$ cat config.mk
export PLATFORM = ihp-sg13g2
export DESIGN_NAME = bcd_updn_cnt
export DESIGN_NICKNAME = d
export VERILOG_FILES = /design/src/rtl/bcd_pkg.sv /design/src/rtl/bcd_digit.sv /design/src/rtl/bcd_updn_cnt.sv
export SDC_FILE = /design/constraint.sdc
export NUM_CORES = 1
export LEC_CHECK = 0
export BUFFER_PORTS_ARGS = -buffer_cell sg13g2_buf_2
export CAP_MARGIN = 10
export CORE_AREA = 17 17 80 83
export CTS_CLUSTER_SIZE = 6
export DETAILED_ROUTE_END_ITERATION = 7
export DIE_AREA = 0 0 97 100
export RECOVER_POWER = 50
export SLEW_MARGIN = 10
export SYNTH_ARGS = -nofsm -noshare
export SYNTH_HDL_FRONTEND = slang
export SYNTH_SLANG_ARGS = --single-unit
$ cat constraint.sdc
create_clock -name clk -period 1.21 [get_ports clk]
set_input_delay 0.242 -clock clk [delete_from_list [all_inputs] [get_ports clk]]
set_output_delay 0.242 -clock clk [all_outputs]
set_load 0.005 [all_outputs]
$ cat src/rtl/bcd_pkg.sv
// bcd_pkg: shared BCD digit constants, digit type and load clamp helper
package bcd_pkg;
   localparam int BCD_W = 4;
   typedef logic [BCD_W-1:0] digit_t;
   localparam digit_t BCD_MAX = 4'd9;
   localparam digit_t BCD_MIN = 4'd0;
   function automatic digit_t bcd_clamp(input digit_t v);
      return (v > BCD_MAX) ? BCD_MAX : v;
   endfunction
endpackage

$ cat src/rtl/bcd_digit.sv
// bcd_digit: one registered BCD digit with load, up/down step and terminal flag
module bcd_digit
   import bcd_pkg::*;
(
   input  logic   clk,
   input  logic   clr,
   input  logic   step,
   input  logic   up,
   input  logic   ld,
   input  digit_t ld_val,
   output digit_t d,
   output logic   term
);
   digit_t inc;
   digit_t dec;
   assign inc  = (d == BCD_MAX) ? BCD_MIN : d + 4'd1;
   assign dec  = (d == BCD_MIN) ? BCD_MAX : d - 4'd1;
   assign term = up ? (d == BCD_MAX) : (d == BCD_MIN);
   // digit register: clear beats load beats step; loads above 9 clamp to 9
   always_ff @(posedge clk) begin
      if (clr)
         d <= BCD_MIN;
      else if (ld)
         d <= bcd_clamp(ld_val);
      else if (step)
         d <= up ? inc : dec;
   end
endmodule

$ cat src/rtl/bcd_updn_cnt.sv
// bcd_updn_cnt: DIGITS-wide BCD up/down counter with load, carry/borrow pulses
// and terminal count; define BCD_SATURATE_EN to saturate instead of wrap
module bcd_updn_cnt
   import bcd_pkg::*;
#(
   parameter int DIGITS = 2
) (
   input  logic                clk,
   input  logic                clr,
   input  logic                en,
   input  logic                up,
   input  logic                ld,
   input  logic [4*DIGITS-1:0] din,
   output logic [4*DIGITS-1:0] q,
   output logic                cn,
   output logic                bw,
   output logic                tc
);
   logic [DIGITS:0]   pre;
   logic [DIGITS-1:0] term;
   logic              all_term;
   logic              step_ok;
   logic              pulse;
   assign pre[0]   = 1'b1;
   assign all_term = pre[DIGITS];
   assign tc       = all_term;
   for (genvar i = 0; i < DIGITS; i++) begin : g_dig
      assign pre[i+1] = pre[i] & term[i];
      bcd_digit u_dig (
         .clk    (clk),
         .clr    (clr),
         .step   (en & pre[i] & step_ok),
         .up     (up),
         .ld     (ld),
         .ld_val (din[4*i +: BCD_W]),
         .d      (q[4*i +: BCD_W]),
         .term   (term[i])
      );
   end
`ifdef BCD_SATURATE_EN
   logic sat;
   assign step_ok = !all_term;
   assign pulse   = en & !ld & all_term & !sat;
   // remembers that the limit was already reported so repeated attempts stay silent
   always_ff @(posedge clk) begin
      if (clr || ld)
         sat <= 1'b0;
      else if (en)
         sat <= all_term;
   end
`else
   assign step_ok = 1'b1;
   assign pulse   = en & !ld & all_term;
`endif
   // carry/borrow register: one-cycle pulse aligned with the wrapped (or held) value
   always_ff @(posedge clk) begin
      if (clr) begin
         cn <= 1'b0;
         bw <= 1'b0;
      end else begin
         cn <= pulse & up;
         bw <= pulse & !up;
      end
   end
endmodule

==> results.toml, run 1 <==
[clocking]
clkSinkCount = 10
cts_setup_buffers = 0
path_clk_slew_ps = 60
clock_latency_ps = 160
cts-buffers-inserted = 3
clockRootBuffer = "buf_2"
cts_tree = "done"
cts_max_level = 1
cts_buffer_depth = 2

[place]
io_buffers = 23
place_area_sq_um = 1680
routabilityCongestion = 0.510
dp_hpwl_microns = 2400

[global_route]
grt_max_degree = 9
antenna_found_initial = 0
grt_pass1_wl_microns = 4700
grt_usage_pct = 4.46
grt_overflow = 0
grt_pass1_vias = 787

[floorplan]
tap_cells = 0
start_util_pct = 38.3
die_w_microns = 97
die_h_microns = 100
dieArea_sq_um = 9700
rows = 16
ioPinCount = 24
core_sq_um = 3770

[critical_path]
cp_common_cell = "buf_2"
arrival_ps = 870
crit_chain = "buf_2 -> buf_2 -> and3_1 -> o21ai_1 -> nor2b_1 -> buf_2"
cp.required_ps = 970
timing.rr.start = "g_dig[0].u_dig.d[0]"
cp_max_fo = 7
worstSetupEndpointType = "output port"
slowest_delay_ps = 130
path_class = "in -> out"
critPathLaunch = "up"
cp-start-kind = "input port"
crit_slowest_cell = "and3_1"

[layout]
final_cell_mix = "buf_2, buf_1, tiehi"
fillCellCount = 257
layout.nets = 153
multi_input_area_sq_um = 822
seqCellArea_sq_um = 494
area_growth_pct = 17.3
final_layout_size_suffix_gt1_share_pct = 18.1
final_common_cell = "buf_2"
design_area_sq_um = 1700
n_antenna_cell = 0

[sta]
finalHoldViolCount = 0
drv_slew = 0
min_period_over_period_pct = 91.9
rsz0062_at_grt = "false"
timing.final.crit_period_ps = 1110
fanout_violations = 0
setup_tns_ps = 0
slew_headroom_pct = 90.5
worst_pin_slew_ps = 239
max_freq_mhz = 899
finalSetupViolCount = 0
clock_skew_ps = 3.97

[drt]
wire_per_inst_microns = 20.7
dr_total_vias = 776
wl_metal2_microns = 1520
first_pass_iters = 4
wl_metal4_microns = 49
antenna_left = 0
drc_errors = 0
routed_wl_microns = 2860
wl_metal3_microns = 1280
drtIter0Drc = 29
viasPerCell = 5.62

[synth]
syn_area_per_cell_sq_um = 14.3
yosysSeqAreaShare_pct = 33.9
ys.flop_type = "dfrbpq_1"
synth_top_area_share_pct = 33.9
synth_xor_area_share_pct = 5.02
ys_warn_count = 1
syn_area_sq_um = 1450
ys_types = 33
synth_comb_area_leader = "simple AND/OR/NAND/NOR gates"
yosys.area_share.simple_pct = 30.7
synth-seq-cells = 10
syn_inst = 101
synthMuxAreaShare_pct = 2.64
synth_area_leader_cell = "dfrbpq_1"
synth-compound-area-share_pct = 18.4
synth_area_leaders = "dfrbpq_1, a21oi_1, nand3_1"

[power]
ir_worst_vdd_uv = 2990
power_leakage_nw = 132
pwr_density_cell_nw_per_um2 = 440

[job]
cap_violations = 0

[worst_hold_path]
hold_start = "ld"
min_path_type = "in -> reg"

[run_status]
outcome = "completed"
[worst max-delay path, delay by kind of cell]
kind                   cells  cell delay (ps)
buffers and inverters      3              300
and+or+nand+nor            2              220
AOI/OAI and AO/OA          1              110
[power breakdown]
part           switching (W)  internal (W)
clock              0.0000682     0.0000494
combinational      0.0000771     0.0000677
sequential         0.0000159      0.000468
total               0.000161      0.000585
[registers in the layout, indices dropped and copies added, names as in the netlist]
register       count
bw                 1
cn                 1
g_dig.u_dig.d      8
[final timing paths]
| path | to | slack (ps) | cells after the start |
|---|---|---|---|
| setup / recovery | tc | 100 | 6 |
| setup reg to reg | g_dig[1].u_dig.d[0] | 220 | 5 |
| hold / removal | g_dig[0].u_dig.d[1] | 280 | 2 |
| hold reg to reg | g_dig[1].u_dig.d[2] | 420 | 2 |
[area by class of cell]
cell class                 instances  share of cell area [%]
timing repair buffer              31                    15.0
tie                               10                    4.28
sequential                        10                    29.1
inverter                           5                    1.60
multi-input combinational         79                    48.4
clock buffer                       3                    1.60
[Yosys cell counts (2+ instances only)]
master / instances
dfrbpq_1: 10
a21oi_1: 8
nor2_1: 8
nand3_1: 7
o21ai_1: 7
nand2_1: 6
and2_1: 5
inv_1: 5
a221oi_1: 4
xnor2_1: 4
a22oi_1: 3
and3_1: 3
nor2b_1: 3
nor3_1: 3
a21o_1: 2
buf_2: 2
buf_4: 2
nand2b_1: 2
nor4_1: 2
or2_1: 2
[cell families (layout without fill, tap and decap cells)]
logic type	after synthesis	count (layout)
simple gates	47	47
compound gates	25	25
buf+inv	11	39
flops	10	10
xor+xnor	5	5
mux	2	2
other cells	1	10
[timing repair]
item                                    4_1_cts  5_1_grt
endpoints found under the setup margin        0        1
gates resized for setup                       0        3
hold buffers                                  0        0
[stage by stage]
step	power, W	hold WS (ps)	utilization [%]	worst slack, ps	instances
finish	0.000746	276	45.0	97.9	138
global route	0.000792	272	45.0	15.6	138
CTS	0.000754	270	45.2	36.5	138
detailed placement	0.000637	393	44.5	47.4	135
global placement	0.000634	407	44.5	46.4	135
floorplan	0.000595	336	-	245	110
[metal layers]
layer	vias up	track usage [%]	part of all wire, %
Metal4	0	0	1.7
Metal3	12	7.10	45
Metal2	333	11.3	53
Metal5	-	0	0
Metal1	431	-	-
Note: power is estimated with default switching activity, not from simulation.
==> inputs of run 2 (changes only) <==
- CORE_AREA: 17 17 80 83 -> default
- CORE_MARGIN: default -> 17
- CORE_UTILIZATION: default -> 30
- DIE_AREA: 0 0 97 100 -> default
- REMOVE_ABC_BUFFERS: default -> 1
==> run 2 against run 1 <==
Largest cell class unchanged. Combinational power is essentially flat. Maximum frequency grew 0.88%. Die area grew 10%.
==> results.toml, run 2 (synthesis gave the netlist of run 1 again) <==
[clocking]
clock_latency_ps = 160
cts_setup_buffers = 0
cts_tree = "done"
cts_hold_buf = 0
clkSinkCount = 10
cts_max_level = 1
cts_buffer_depth = 2
path_clk_slew_ps = 60
cts-buffers-inserted = 3
clockRootBuffer = "buf_2"

[critical_path]
r2r_end = "g_dig[1].u_dig.d[0]"
timing.rr.start = "g_dig[0].u_dig.d[0]"
critPathLaunch = "g_dig[0].u_dig.d[0]"
critical_path.endpoint = "tc"
cp.required_ps = 970
cp-start-kind = "flop"
reg2reg_depth = 5
arrival_ps = 860
path_class = "reg -> out"
rrSetupSlack_ps = 210
worstSetupEndpointType = "output port"
cp_max_fo = 5

[sta]
finalHoldViolCount = 0
finalSetupViolCount = 0
fanout_violations = 0
drv_slew = 0
clock_skew_ps = 3.28
slew_headroom_pct = 92.9
worst_pin_slew_ps = 178
timing.final.crit_period_ps = 1100
fin_ws_ps = 108
setup_tns_ps = 0
min_period_over_period_pct = 91.1
rsz0062_at_grt = "false"
max_freq_mhz = 907

[global_route]
globalRoutemetal4Util_pct = 0
grt_pass1_wl_microns = 4820
metal2_usage_pct = 10.4
grt_overflow = 0
use_metal3_pct = 6.39
grt_pass1_vias = 821
grt_max_degree = 9
grt_usage_pct = 4.07
antenna_found_initial = 0
busiest_layer = "Metal2"

[power]
total_power_w = 0.000750
power_leakage_nw = 173
pwr_density_cell_nw_per_um2 = 440
ir_worst_vdd_uv = 2610

[place]
dp_hpwl_microns = 2400
dp_cells = 136
routabilityCongestion = 0.479
io_buffers = 23
pre_cts_slack_ps = 112

[worst_hold_path]
min_path_type = "in -> reg"

[drt]
wl_metal3_microns = 1280
antenna_left = 0
wire_per_inst_microns = 21.3
drc_errors = 0
first_pass_iters = 4
wl_metal2_microns = 1570
wl_metal4_microns = 71
routed_wl_microns = 2960
dr_total_vias = 799
viasPerCell = 5.75
drtIter0Drc = 94

[layout]
final_common_cell = "buf_2"
final_cells = 139
n_antenna_cell = 0
fin_util_pct = 38.4
fillCellCount = 309
final_layout_size_suffix_gt1_share_pct = 18.0
reg_top3 = "g_dig.u_dig.d (8), bw (1), cn (1)"
layout.nets = 154
area_growth_pct = 17.8
largest_reg_flops = 8
final_cell_mix = "buf_2, buf_1, tiehi"
largest-register = "g_dig.u_dig.d"

[floorplan]
start_util_pct = 32.6
dieArea_sq_um = 10700
tap_cells = 0
die_w_microns = 103
rows = 17
die_h_microns = 103
ioPinCount = 24
core_sq_um = 4440

[job]
cap_violations = 0

[run_status]
outcome = "completed"
[run 2: changes by cell type in the layout (fill, tap and decap cells not counted), sizes merged]
cell  previous run  this run
buf             34        35
[run 2: area by class of cell]
cell class	count	area [sq um]	share of cell area (%)
multi-input cells	79	822	48.2
flip-flops and latches	10	494	29.0
clock buffers	3	27.2	1.60
tie cells	10	72.6	4.26
inverters	5	27.2	1.60
repair buffers	32	261	15.3
[run 2: repair_timing]
| item | CTS | global route |
|---|---|---|
| hold endpoints to repair | 0 | 0 |
| gates resized for setup | 0 | 2 |
| endpoints found under the setup margin | 0 | 1 |
[run 2: stage by stage]
stage,area [sq um],hold WS [ps]
2_1_floorplan,1410,295
3_3_place_gp,1690,402
3_5_place_dp,1690,417
4_1_cts,1710,259
5_1_grt,1700,254
6_report,1700,265
[run 2: how the worst min path moves through the flow]
stage | slack, ps | end | from | cells past startpoint
detailed placement | 420 | g_dig[1].u_dig.d[2] | g_dig[1].u_dig.d[2] | 2
finish | 270 | g_dig[0].u_dig.d[1] | ld | 2
floorplan | 290 | g_dig[0].u_dig.d[3] | clr | 1
global placement | 400 | g_dig[1].u_dig.d[2] | g_dig[1].u_dig.d[2] | 2
CTS | 260 | g_dig[0].u_dig.d[1] | ld | 2
global route | 250 | g_dig[0].u_dig.d[1] | ld | 2
[run 2: power breakdown]
| part | internal [W] | switching (W) | total, W |
|---|---|---|---|
| registers | 0.000468 | 0.0000178 | 0.000486 |
| logic | 0.0000685 | 0.0000781 | 0.000147 |
| clock network | 0.0000494 | 0.0000680 | 0.000118 |
| total | 0.000586 | 0.000164 | 0.000750 |
[run 2: critical path: stages, from the launching register on]
cell	delay [ps]
dfrbpq_2	210
or3_1	160
a21oi_2	120
nor2b_1	130
buf_2	90
[run 2: per-layer routing]
metal	up-vias	part of all wire [%]
Metal5	-	1.4
Metal2	346	53
Metal1	432	-
Metal3	19	43
Metal4	2	2.4
==> inputs of run 3 (changes only) <==
- clock period: 1.21 -> 1.1 ns (I/O delays scaled with it)
==> run 3 against run 2 <==
Global-route usage is 0.12 points higher. Clock power is 10% higher. Cell area is 2.9% higher. Combinational power is 18% higher. Final cell count is 1.4% higher. Count of clock-buffer cells in the layout stayed put. Wire length is 0.64% lower. Hold slack worse by 11 ps. Die area stayed put. Critical path type is now reg -> reg. Largest power group unchanged.
==> results.toml, run 3 (synthesis gave the netlist of run 1 again) <==
[floorplan]
dieArea_sq_um = 10700
core_sq_um = 4440
start_util_pct = 32.6
tap_cells = 0
die_w_microns = 103
ioPinCount = 24
die_h_microns = 103
rows = 17

[critical_path]
arrival_ps = 1040
cp-start-kind = "flop"
r2r_end = "g_dig[1].u_dig.d[0]"
cp.required_ps = 1120
path_class = "reg -> reg"
timing.rr.start = "g_dig[0].u_dig.d[0]"
reg2reg_depth = 6
rrSetupSlack_ps = 80
worstSetupEndpointType = "flop"
cp_max_fo = 5

[global_route]
grt_overflow = 0
antenna_found_initial = 0
grt_pass1_vias = 881
grt_pass1_wl_microns = 5070
grt_usage_pct = 4.18
grt_max_degree = 9

[clocking]
cts_buffer_depth = 2
cts_hold_buf = 0
path_clk_slew_ps = 60
clkSinkCount = 10
cts-buffers-inserted = 3
clockRootBuffer = "buf_2"
cts_max_level = 1
clock_latency_ps = 160
cts_tree = "done"

[sta]
fanout_violations = 0
timing.final.crit_period_ps = 1020
drv_slew = 0
rsz0062_at_grt = "false"
worst_pin_slew_ps = 256
setup_tns_ps = 0
min_period_over_period_pct = 92.8
slew_headroom_pct = 89.8
clock_skew_ps = 0.966
finalSetupViolCount = 0
finalHoldViolCount = 0
max_freq_mhz = 980

[worst_hold_path]
hold_depth = 3
hold_path_end = "g_dig[1].u_dig.d[2]"
min_path_type = "in -> reg"
hold_start = "din[6]"

[power]
ir_worst_vdd_uv = 2490
pwr_density_cell_nw_per_um2 = 479
power_leakage_nw = 174

[drt]
wl_metal3_microns = 1280
drtIter0Drc = 34
wl_metal2_microns = 1560
viasPerCell = 5.79
wire_per_inst_microns = 20.9
antenna_left = 0
first_pass_iters = 4
routed_wl_microns = 2940
drc_errors = 0
dr_total_vias = 816
wl_metal4_microns = 59

[run_status]
outcome = "completed"

[layout]
fin_util_pct = 39.5
largest-register = "g_dig.u_dig.d"
largest_reg_flops = 8
reg_top3 = "g_dig.u_dig.d (8), bw (1), cn (1)"
final_common_cell = "buf_2"
multi_input_area_sq_um = 829
layout.nets = 156
n_antenna_cell = 0
final_cell_mix = "buf_2, buf_1, tiehi"
seqCellArea_sq_um = 497
area_growth_pct = 21.2
fillCellCount = 297
final_layout_size_suffix_gt1_share_pct = 24.1

[place]
io_buffers = 23
routabilityCongestion = 0.479
dp_hpwl_microns = 2430

[job]
cap_violations = 0
[run 3: how the worst max path moves through the flow]
stage | endpoint | from | cells past startpoint
5_1_grt | g_dig[0].u_dig.d[1] | g_dig[0].u_dig.d[0] | 6
6_report | g_dig[1].u_dig.d[0] | g_dig[0].u_dig.d[0] | 6
3_5_place_dp | g_dig[1].u_dig.d[0] | up | 6
2_1_floorplan | g_dig[1].u_dig.d[0] | g_dig[0].u_dig.d[0] | 5
3_3_place_gp | g_dig[1].u_dig.d[2] | up | 7
4_1_cts | tc | g_dig[0].u_dig.d[0] | 4
[run 3: what timing repair did]
item	in CTS	in global routing
setup buffers	0	2
pin swaps	0	1
setup endpoints to repair	1	1
gates resized for setup	3	3
[run 3: power by group]
part | switching [W] | internal [W] | total [W]
Combinational | 0.0000888 | 0.0000841 | 0.000173
Sequential | 0.0000200 | 0.000516 | 0.000536
Clock | 0.0000754 | 0.0000543 | 0.000130
Total | 0.000184 | 0.000655 | 0.000839
[run 3: layer usage]
layer	share of wire, %	GRT usage (%)	vias up
Metal5	1.6	0	-
Metal3	43	7.03	17
Metal1	-	-	437
Metal2	53	10.1	358
Metal4	2.0	0	4
[run 3: critical path: stages (launching register included)]
cell and delay (ps):
dfrbpq_2 210, or3_1 160, a21oi_2 70, buf_2 100, nand2_2 80, xor2_1 110
a221oi_1 150
[run 3: final cells by class]
type                    count  area share (%)
inverters                   5            1.55
flip-flops and latches     10            28.4
clock buffers               3            1.55
tie cells                  10            4.14
multi-input cells          79            47.3
repair buffers             34            17.1
[run 3: stage by stage]
stage / total power, W / worst slack (ps) / instances / area, sq um / hold WS, ps
2_1_floorplan: 0.000628 / 133 / 104 / 1410 / 273
3_3_place_gp: 0.000703 / 32.4 / 136 / 1700 / 415
3_5_place_dp: 0.000706 / 11.8 / 136 / 1700 / 416
4_1_cts: 0.000838 / 2.38 / 139 / 1740 / 253
5_1_grt: 0.000882 / 2.32 / 141 / 1750 / 263
6_report: 0.000839 / 79.6 / 141 / 1750 / 254
